--- config.mk ---
export PLATFORM = ihp-sg13g2
export DESIGN_NAME = ibutterfly_pipe
export DESIGN_NICKNAME = d
export VERILOG_FILES = /design/src/rtl/ibutterfly_pipe.sv
export SDC_FILE = /design/constraint.sdc
export NUM_CORES = 1
export LEC_CHECK = 0
export BUFFER_PORTS_ARGS = -buffer_cell sg13g2_buf_2
export CORE_ASPECT_RATIO = 1.25
export CORE_MARGIN = 20
export CORE_UTILIZATION = 45
export DETAILED_ROUTE_END_ITERATION = 7
export GPL_TIMING_DRIVEN = 0
export PLACE_DENSITY_LB_ADDON = 0.12
export SYNTH_ARGS = -nofsm -noshare
export SYNTH_HDL_FRONTEND = slang
export SYNTH_SLANG_ARGS = --single-unit
--- constraint.sdc ---
create_clock -name clk -period 1.6 [get_ports clk]
set_clock_uncertainty 0.05 [all_clocks]
set_input_delay 0.08 -clock clk [delete_from_list [all_inputs] [get_ports clk]]
set_output_delay 0.08 -clock clk [all_outputs]
set_load 0.01 [all_outputs]
--- src/rtl/ibutterfly_pipe.sv ---
// ibutterfly_pipe: inverse radix-2 butterfly, recovers a/b from s=a+b, d=a-b.
// Two-stage valid/ready pipeline with parity flag and saturating error count.
module ibutterfly_pipe #(
    parameter int N  = 4,
    parameter int CW = 8
) (
    input  logic                clk,
    input  logic                rst,
    input  logic [(2**N)-1:0]   s_in,
    input  logic [(2**N)-1:0]   d_in,
    input  logic                in_valid,
    output logic                in_ready,
    output logic [(2**N)-1:0]   a_out,
    output logic [(2**N)-1:0]   b_out,
    output logic                par_err,
    output logic                out_valid,
    input  logic                out_ready,
    input  logic                err_clr,
    output logic [CW-1:0]       err_cnt
);

    localparam int W = 2**N;
    localparam logic [CW-1:0] CNT_MAX = '1;
    localparam logic [CW-1:0] CNT_ONE = {{(CW-1){1'b0}}, 1'b1};

    logic         s1_v;
    logic [W:0]   sum1;
    logic [W:0]   dif1;
    logic         s2_v;
    logic         s2_adv;
    logic         acc;
    logic         mv;
    logic         xfer_err;
    logic [W:0]   sx;
    logic [W:0]   dx;
    logic         unused_dif_lsb;

    assign sx = {s_in[W-1], s_in};
    assign dx = {d_in[W-1], d_in};

    assign s2_adv   = !s2_v || out_ready;
    assign in_ready = !s1_v || s2_adv;
    assign acc      = in_valid && in_ready;
    assign mv       = s2_adv && s1_v;
    assign xfer_err = s2_v && out_ready && par_err;

    assign out_valid = s2_v;

    // dif1[0] always matches sum1[0]; parity is taken from sum1 alone
    assign unused_dif_lsb = dif1[0];

    always_ff @(posedge clk or negedge rst) begin
        if (!rst) begin
            s1_v <= 1'b0;
            sum1 <= '0;
            dif1 <= '0;
        end else if (acc) begin
            s1_v <= 1'b1;
            sum1 <= sx + dx;
            dif1 <= sx - dx;
        end else if (mv) begin
            s1_v <= 1'b0;
        end
    end

    always_ff @(posedge clk or negedge rst) begin
        if (!rst) begin
            s2_v    <= 1'b0;
            a_out   <= '0;
            b_out   <= '0;
            par_err <= 1'b0;
        end else if (mv) begin
            s2_v    <= 1'b1;
            a_out   <= sum1[W:1];
            b_out   <= dif1[W:1];
            par_err <= sum1[0];
        end else if (out_ready) begin
            s2_v <= 1'b0;
        end
    end

    always_ff @(posedge clk or negedge rst) begin
        if (!rst) begin
            err_cnt <= '0;
        end else if (err_clr) begin
            err_cnt <= xfer_err ? CNT_ONE : '0;
        end else if (xfer_err && err_cnt != CNT_MAX) begin
            err_cnt <= err_cnt + CNT_ONE;
        end
    end

endmodule
==> Word-level counts from Yosys, hierarchy flattened <==
Index checks and enable logic that the tools add are counted.
{ "totals": {"output_inout_bits": 43, "in_bits": 37, "ff_bits": 77} }
{ "op_classes": {"n_eq_ne": 1, "muxes": 7, "addsub": 3, "reduce_logical": 12} }
{ "ops": {"columns": ["op", "n"], "rows": [
  ["16-bit by 16-bit adder with 17-bit output", 1],
  ["16-bit by 16-bit subtractor with 17-bit output", 1],
  ["8-bit 2-to-1 mux", 2],
  ["8-bit by 1-bit adder with 8-bit output, second input constant", 1],
  ["8-bit inequality test, second input constant", 1],
  ["2-bit nonzero test", 3],
  ["1-bit logical AND", 5],
  ["1-bit 2-to-1 mux", 5],
  ["1-bit logical NOT", 2],
  ["1-bit logical OR", 2]
]} }

==> Longest topological paths before layout <==
Gate-level depths: netlist of the first run.
{ "logic_depth": {"depth_word": 5, "depth_mapped": 13} }

==> Worst setup path after synthesis of the first run <==
No wires, ideal clock.
{ "synth_path": {"path_kind": "input to register", "start": "in s_in[2]", "end": "reg dif1[16]", "setup_time_ns": 0.119, "required_ns": 1.431, "slack_ns": -0.109, "path_stages": 13, "n_path_buf": 2, "arrival_ns": 1.541, "path_cell_list": "buf_8 nand2b_2 nand3b_1 a221oi_1 o21ai_1 a221oi_1 buf_2 a22oi_1 a221oi_1 o21ai_1 nand3_1 a21oi_1 a21o_1"} }
{ "synth_between": {"elab_chain_len": 1} }
{ "synth_rtl": {"columns": ["item", "line_no", "text"], "rows": [
  ["from (decl)", "9", "input logic [(2**N)-1:0] s_in,"],
  ["16-bit by 16-bit subtractor with 17-bit output", "60", "dif1 <= sx - dx;"],
  ["to (signal assigned)", "60", null],
  ["to (decl)", "28", "logic [W:0] dif1;"]
]} }
No other way between the ends.
A chain may end at the register's enable or synchronous reset.

==> Worst setup path in the final report of the first run <==
{ "layout_path": {"start": "in s_in[0]", "end": "reg dif1[15]"} }
Same word-level chain as after synthesis.

==> results of run 1 <==
==> metrics by stage <==
| step | power (uW) | hold slack [ns] | instance area (sq um) |
|---|---|---|---|
| after floorplan | 3890 | 0.127 | 7590 |
| after CTS | 6490 | 0.00874 | 9250 |
| after global routing | 6710 | 0.0124 | 9490 |
| final | 6460 | 0.0222 | 9490 |
| after global placement | 4300 | 0.198 | 8190 |
| after detailed placement | 4340 | 0.212 | 8360 |
==> registers in the layout (all words and copies together) (netlist names) <==
register,count
a_out,16
b_out,16
dif1,16
err_cnt,8
out_valid,1
par_err,1
s1_v,1
sum1,17
==> power by group <==
| part | internal, uW | switching (uW) |
|---|---|---|
| clock | 1500 | 616 |
| combinational | 527 | 487 |
| sequential | 3170 | 157 |
| total | 5200 | 1260 |
==> routing by layer <==
layer   wire length (um)  vias up  global-route usage
Metal4               309        0                   0
Metal2              8350     1563               0.189
Metal5                 0        -                   0
Metal3              6640       44               0.116
Metal1                 -     1844                   -
==> cells by family (layout without fill, tap and decap cells) <==
group	Yosys count	count (layout)	synth area share
multiplexers	35	35	0.0845
XOR/XNOR	44	44	0.0849
AO/OA/AOI/OAI	94	94	0.122
flip-flops	76	76	0.495
AND/OR/NAND/NOR	151	151	0.167
buffers and inverters	49	189	0.0463
==> worst reg2reg max path: cells and delay by family, from the launching register on <==
kind | cells | stage delay [ns]
simple gates | 3 | 0.32
compound gates | 1 | 0.05
flops | 1 | 0.22
buf+inv | 4 | 0.66
==> what timing repair did <==
item	4_1_cts	5_1_grt
hold buffers	4	0
hold endpoints to repair	10	0
setup buffers	6	19
gates resized for setup	1	14
pin swaps	5	18
endpoints found under the setup margin	6	10
==> layout make-up <==
cell class              count  area share
clock buffers              17      0.0789
repair buffers            119       0.116
flip-flops and latches     76       0.392
multi-input cells         324       0.368
clock inverters             4     0.00229
inverters                  24      0.0138
plain buffers              25      0.0290
==> path summary, 6_finish.rpt <==
kind | cells past startpoint | end | from | slack, ns
min in group asynchronous | 2 | sum1[10] | rst | 0.08
worst max-delay path | 15 | dif1[15] | s_in[0] | -0.05
max in group asynchronous | 5 | sum1[14] | rst | 0.79
worst min-delay path | 4 | sum1[0] | s_in[0] | 0.02
worst min register to register | 2 | dif1[14] | dif1[14] | 0.23
worst max register to register | 8 | sum1[1] | out_valid | 0.17
==> cells in the mapped netlist, drive strengths merged <==
library cell and number:
nor2 33, buf 25, nand2b 18, inv 24, nand4 3, a22oi 3
and4 1, o21ai 56, nor4 2, and2 6, nand3 8, nor3 9
xor2 26, nor2b 7, a221oi 7, xnor2 18, dfrbpq 76, a21oi 22
a21o 6, nand3b 3, mux2 35, nand2 59, or2 2
==> metrics.md, run 1 <==
| Metric | Value |
|---|---|
| Max-fanout violation count | `1` |
| Syn Nets | `between 400 and 500` |
| Initial drt markers | `178` |
| CTS Buf Count | `17` |
| Avg Inst Size Synth | `16.7 sq um` |
| Ys Warns | `1` |
| Share of cells above drive strength 1 | `0.182` |
| Kind of cell adding the most delay to the critical path | `compound AO/OA/AOI/OAI gates` |
| GRT Util Overall | `0.0739` |
| Vias in the first global route | `3585` |
| CP max stage cell | `nand3_1` |
| Final WL | `roughly 15000 um` |
| Register Area | `3720 sq um` |
| Startpoint types | `input port` |
| Core area | `16100 sq um` |
| MaxCap Viol Count | `0` |
| Final core area utilization | `0.589` |
| Crit path max fanout | `4` |
| Placed Instances | `approximately 540` |
| Clock Sinks | `76` |
| Final setup vio count | `2` |
| Lkg Pwr | `0.480 uW` |
| Synth cell types | `29` |
| Clock-pin slew on the worst setup and hold paths | `around 0.03 ns` |
| Clock Tree Buf Depth | `2` |
| Port bufs | `66` |
| Post-DP HPWL | `approximately 12000 um` |
| Clock latency at the later pin of the worst-skew pair | `0.29 ns` |
| Crit-path cells | `buf_16, nand2b_2, a221oi_1, a221oi_1, o21ai_1, a221oi_1, buf_2, a22oi_1, a221oi_1, buf_2, o21ai_1, nand3_1, buf_1, xnor2_1, o21ai_1` |
| Setup TNS | `-0.0828 ns` |
| Final std cells w/o fill | `589` |
| Gr ovfl total | `0` |
| Ports | `80` |
| CP Buf/Inv Count | `4` |
| Die span in x | `approximately 160 um` |
| WS Path Type | `in2reg` |
| HP Class | `in2reg` |
| Area growth syn-to-layout | `26.3%` |
| First-pass DRT Iterations | `4` |
| Achievable Freq | `a little over 600 MHz` |
| Synth Instances | `449` |
| Maximum VDD drop | `7930 uV` |
| CTS Root Cell | `buf_8` |
| DR vias/cell | `5.86` |
| Final Worst Setup Slack | `-0.0467 ns` |
| CP dominant cell by count | `a221oi_1` |
| Data arrival time of the critical path | `around 1.8 ns` |
| Synth top area share | `0.495` |
| First-pass GRT wire length | `roughly 23000 um` |
| Slew headroom | `0.889` |
| Initial core utilization | `0.467` |
| Number of filler cells placed in the layout | `about 860` |
| Final Max Slew Viols | `0` |
| Antenna Violating Nets Remaining | `0` |
| Routed vias | `3451` |
| Core Rows | `37` |
| Multi-input logic area | `3490 sq um` |
| Fin nets | `~620` |
| Synthesized area | `7520 sq um` |
| Yosys top cell by area | `dfrbpq_1` |
| Failing checks | `fanout limit, setup timing` |
| Hold Fails Final Rpt | `0` |
| Final period util | `1.03` |
| Diodes inserted | `0` |
| CTS tree | `done` |
| Yosys reg bits | `76` |
| Critical path required time | `1.71 ns` |
| Sequential element share of the synthesized area | `0.495` |
| Most frequent cells in the layout | `dfrbpq_1, buf_2, buf_1` |
| H-tree depth | `4` |
| Crit-path max cell delay | `0.17 ns` |
| RSZ-0062 raised after global routing | `yes` |
| Worst-Margin Slew | `0.277 ns` |
| Pwr/cell area | `a little under 700 nW/um^2` |
| WL/cell | `26.0 um` |
| Fin crit period | `approximately 1.6 ns` |
| Synth area leaders | `dfrbpq_1, mux2_1, o21ai_1, nand2_1, xor2_1` |
| DP Worst Slack | `-0.420 ns` |
| Status | `finished, violations left` |
| Die Y | `~180 um` |
| Commonest non-fill, non-tap cell in the layout | `dfrbpq_1` |
| GP Congestion | `0.517` |
| Crit end category | `register` |
| Largest net degree at the start of global routing | `17` |
| Initial antenna violation count | `0` |
| DIE AREA | `approximately 29000 sq um` |
| Num tapcells | `0` |
| Detailed-route DRC error count | `0` |
Note: power is estimated with default switching activity, not from simulation.
==> run 2, diff against run 1 <==
--- a/config.mk
+++ b/config.mk
@@ -12,6 +12,7 @@
 export DETAILED_ROUTE_END_ITERATION = 7
 export GPL_TIMING_DRIVEN = 0
 export PLACE_DENSITY_LB_ADDON = 0.12
+export SETUP_SLACK_MARGIN = 0.3
 export SYNTH_ARGS = -nofsm -noshare
 export SYNTH_HDL_FRONTEND = slang
 export SYNTH_SLANG_ARGS = --single-unit
==> constraint.sdc (replaced) <==
create_clock -name clk -period 1.7 [get_ports clk]
set_clock_uncertainty 0.05 [all_clocks]
set_input_delay 0.085 -clock clk [delete_from_list [all_inputs] [get_ports clk]]
set_output_delay 0.085 -clock clk [all_outputs]
set_load 0.01 [all_outputs]
==> run 2 against run 1 <==
Compared with the run above:
- the flow finishes with violations (fanout limit)
- final cell count increased by 4.8%
- die area unchanged
- register-to-register slack improved by 0.25 ns
- core utilization increased by 2.5 points
- clock power decreased by 6%
- clock-buffer cell count unchanged
- flip-flop and latch count unchanged
- setup slack improved by 0.062 ns
- first-iteration DRC count increased by 9.6%
==> metrics.md, run 2 (synthesis results as in run 1) <==
| Metric | Value |
|---|---|
| Status | `finished, violations left (unchanged)` |
| Failing checks | `fanout limit (was fanout limit, setup timing)` |
| Final std cells w/o fill | `617 (was 589)` |
| Largest net degree at the start of global routing | `17 (unchanged)` |
| Initial drt markers | `195 (was 178)` |
| Crit path max fanout | `3 (was 4)` |
| Fin crit period | `1.68 ns` |
| Die span in x | `156 um (unchanged)` |
| Gr ovfl total | `0 (unchanged)` |
| Setup TNS | `0 ns (was -0.0828 ns)` |
| Maximum VDD drop | `7320 uV (was 7930 uV)` |
| Biggest register | `sum1 (unchanged)` |
| WL/cell | `25.4 um (was 26.0 um)` |
| Data arrival time of the critical path | `1.79 ns (was 1.76 ns)` |
| Wire length on Metal2 | `8740 um (was 8350 um)` |
| CTS tree | `done (unchanged)` |
| Port bufs | `66 (unchanged)` |
| GP Congestion | `0.509 (was 0.517)` |
| Most frequent cells in the layout | `buf_2, dfrbpq_1, buf_1 (was dfrbpq_1, buf_2, buf_1)` |
| Clock Sinks | `76 (unchanged)` |
| Antenna Violating Nets Remaining | `0 (unchanged)` |
| Core Rows | `37 (unchanged)` |
| Pwr/cell area | `622 nW/um^2 (was 680 nW/um^2)` |
| Final Worst Setup Slack | `0.0158 ns (was -0.0467 ns)` |
| Detailed-route DRC error count | `0 (unchanged)` |
| Die Y | `185 um (unchanged)` |
| Lkg Pwr | `0.461 uW (was 0.480 uW)` |
| Num tapcells | `0 (unchanged)` |
| Share of cells above drive strength 1 | `0.216 (was 0.182)` |
| Ports | `80 (unchanged)` |
| Final Max Slew Viols | `0 (unchanged)` |
| Final WL | `15700 um (was 15300 um)` |
| H-tree depth | `4 (unchanged)` |
| Worst-Margin Slew | `0.261 ns (was 0.277 ns)` |
| Startpoint types | `input port (unchanged)` |
| MaxCap Viol Count | `0 (unchanged)` |
| Final setup vio count | `0 (was 2)` |
| Clock Tree Buf Depth | `2 (unchanged)` |
| Initial antenna violation count | `0 (unchanged)` |
| Hold Fails Final Rpt | `0 (unchanged)` |
| Number of filler cells placed in the layout | `838 (was 859)` |
| Placed Instances | `539 (unchanged)` |
| Fin nets | `652 (was 624)` |
| Clock-pin slew on the worst setup and hold paths | `0.03 ns (about the same)` |
| CTS Buf Count | `17 (unchanged)` |
| Core area | `16100 sq um (unchanged)` |
| Clock latency at the later pin of the worst-skew pair | `0.29 ns (about the same)` |
| DIE AREA | `28700 sq um (unchanged)` |
| Diodes inserted | `0 (unchanged)` |
| RSZ-0062 raised after global routing | `yes (unchanged)` |
| Max FFs per register | `17 (unchanged)` |
| Max-fanout violation count | `1 (unchanged)` |
| WS Path Type | `in2reg (unchanged)` |
| Slew headroom | `0.896 (was 0.889)` |
| Achievable Freq | `594 MHz` |
| Routed vias | `3586 (was 3451)` |
| CTS Root Cell | `buf_8 (unchanged)` |
| Hold slack | `0.0403 ns (was 0.0222 ns)` |
| Vias in the first global route | `3753 (was 3585)` |
| Post-DP HPWL | `11600 um (was 11900 um)` |
| Crit end category | `register (unchanged)` |
| HP Class | `in2reg (unchanged)` |
| DP Worst Slack | `-0.317 ns (was -0.420 ns)` |
| Initial core utilization | `0.467 (unchanged)` |
| Wire length on Metal3 | `6690 um (was 6640 um)` |
| First-pass DRT Iterations | `4 (unchanged)` |
| DR vias/cell | `5.81 (was 5.86)` |
| Critical path required time | `1.80 ns (was 1.71 ns)` |
| Area growth syn-to-layout | `31.6% (was 26.3%)` |
| First-pass GRT wire length | `24000 um (was 23400 um)` |
| Register-to-Register Setup Slack | `0.42 ns (was 0.17 ns)` |
| Metal4 routed WL | `266 um (was 309 um)` |
| GRT Util Overall | `0.0752 (was 0.0739)` |
| Final period util | `0.991` |
[run 2: final timing paths]
path,start,end,cells past startpoint
hold reg to reg,dif1[15],dif1[15],2
min in group asynchronous,rst,dif1[14],3
hold / removal,d_in[0],sum1[1],4
setup reg to reg,out_valid,a_out[2],6
setup / recovery,s_in[4],dif1[6],21
max in group asynchronous,rst,a_out[15],5
[run 2: metal layers]
layer   part of all wire  track usage
Metal2              0.56        0.197
Metal3              0.43        0.113
Metal4             0.017      0.00129
Metal5                 0            0
[run 2: power breakdown]
part,total [uW],internal [uW],switching (uW)
registers,3130,2980,149
logic,1020,541,479
clock network,2000,1410,585
[run 2: cell type report]
type                    count  area, sq um  area share
plain buffers              25          278      0.0281
clock buffers              17          749      0.0758
clock inverters             4         21.8     0.00220
inverters                  24          132      0.0134
multi-input cells         324         3540       0.357
flip-flops and latches     76         3720       0.376
repair buffers            147         1450       0.147
[run 2: critical path, stage by stage]
cell      delay [ns]
buf_16          0.05
nand2b_2        0.08
nand3_1         0.09
a221oi_1        0.24
buf_1           0.12
buf_1           0.07
buf_1           0.06
buf_1           0.06
buf_1           0.07
buf_1           0.06
buf_1           0.06
buf_1           0.07
buf_1           0.06
buf_1           0.06
buf_1           0.06
buf_1           0.06
buf_2           0.07
nor2_2          0.03
o21ai_1         0.11
xnor2_1         0.11
o21ai_1         0.10
[run 2: metrics by stage]
| stage | cell area [sq um] | util | total power [uW] |
|---|---|---|---|
| finish | 9890 | 0.614 | 6150 |
| global route | 9890 | 0.614 | 6390 |
| CTS | 9690 | 0.602 | 6160 |
| detailed placement | 8390 | 0.521 | 4090 |
| global placement | 8210 | 0.510 | 4050 |
| floorplan | 7620 | - | 3660 |
[run 2: what timing repair did]
action / 4_1_cts / 5_1_grt
resized for setup: 18 / 24
setup buffers: 42 / 10
hold buffers: 5 / 0
pin swaps: 23 / 28
hold endpoints to repair: 11 / 0
setup endpoints to repair: 29 / 56
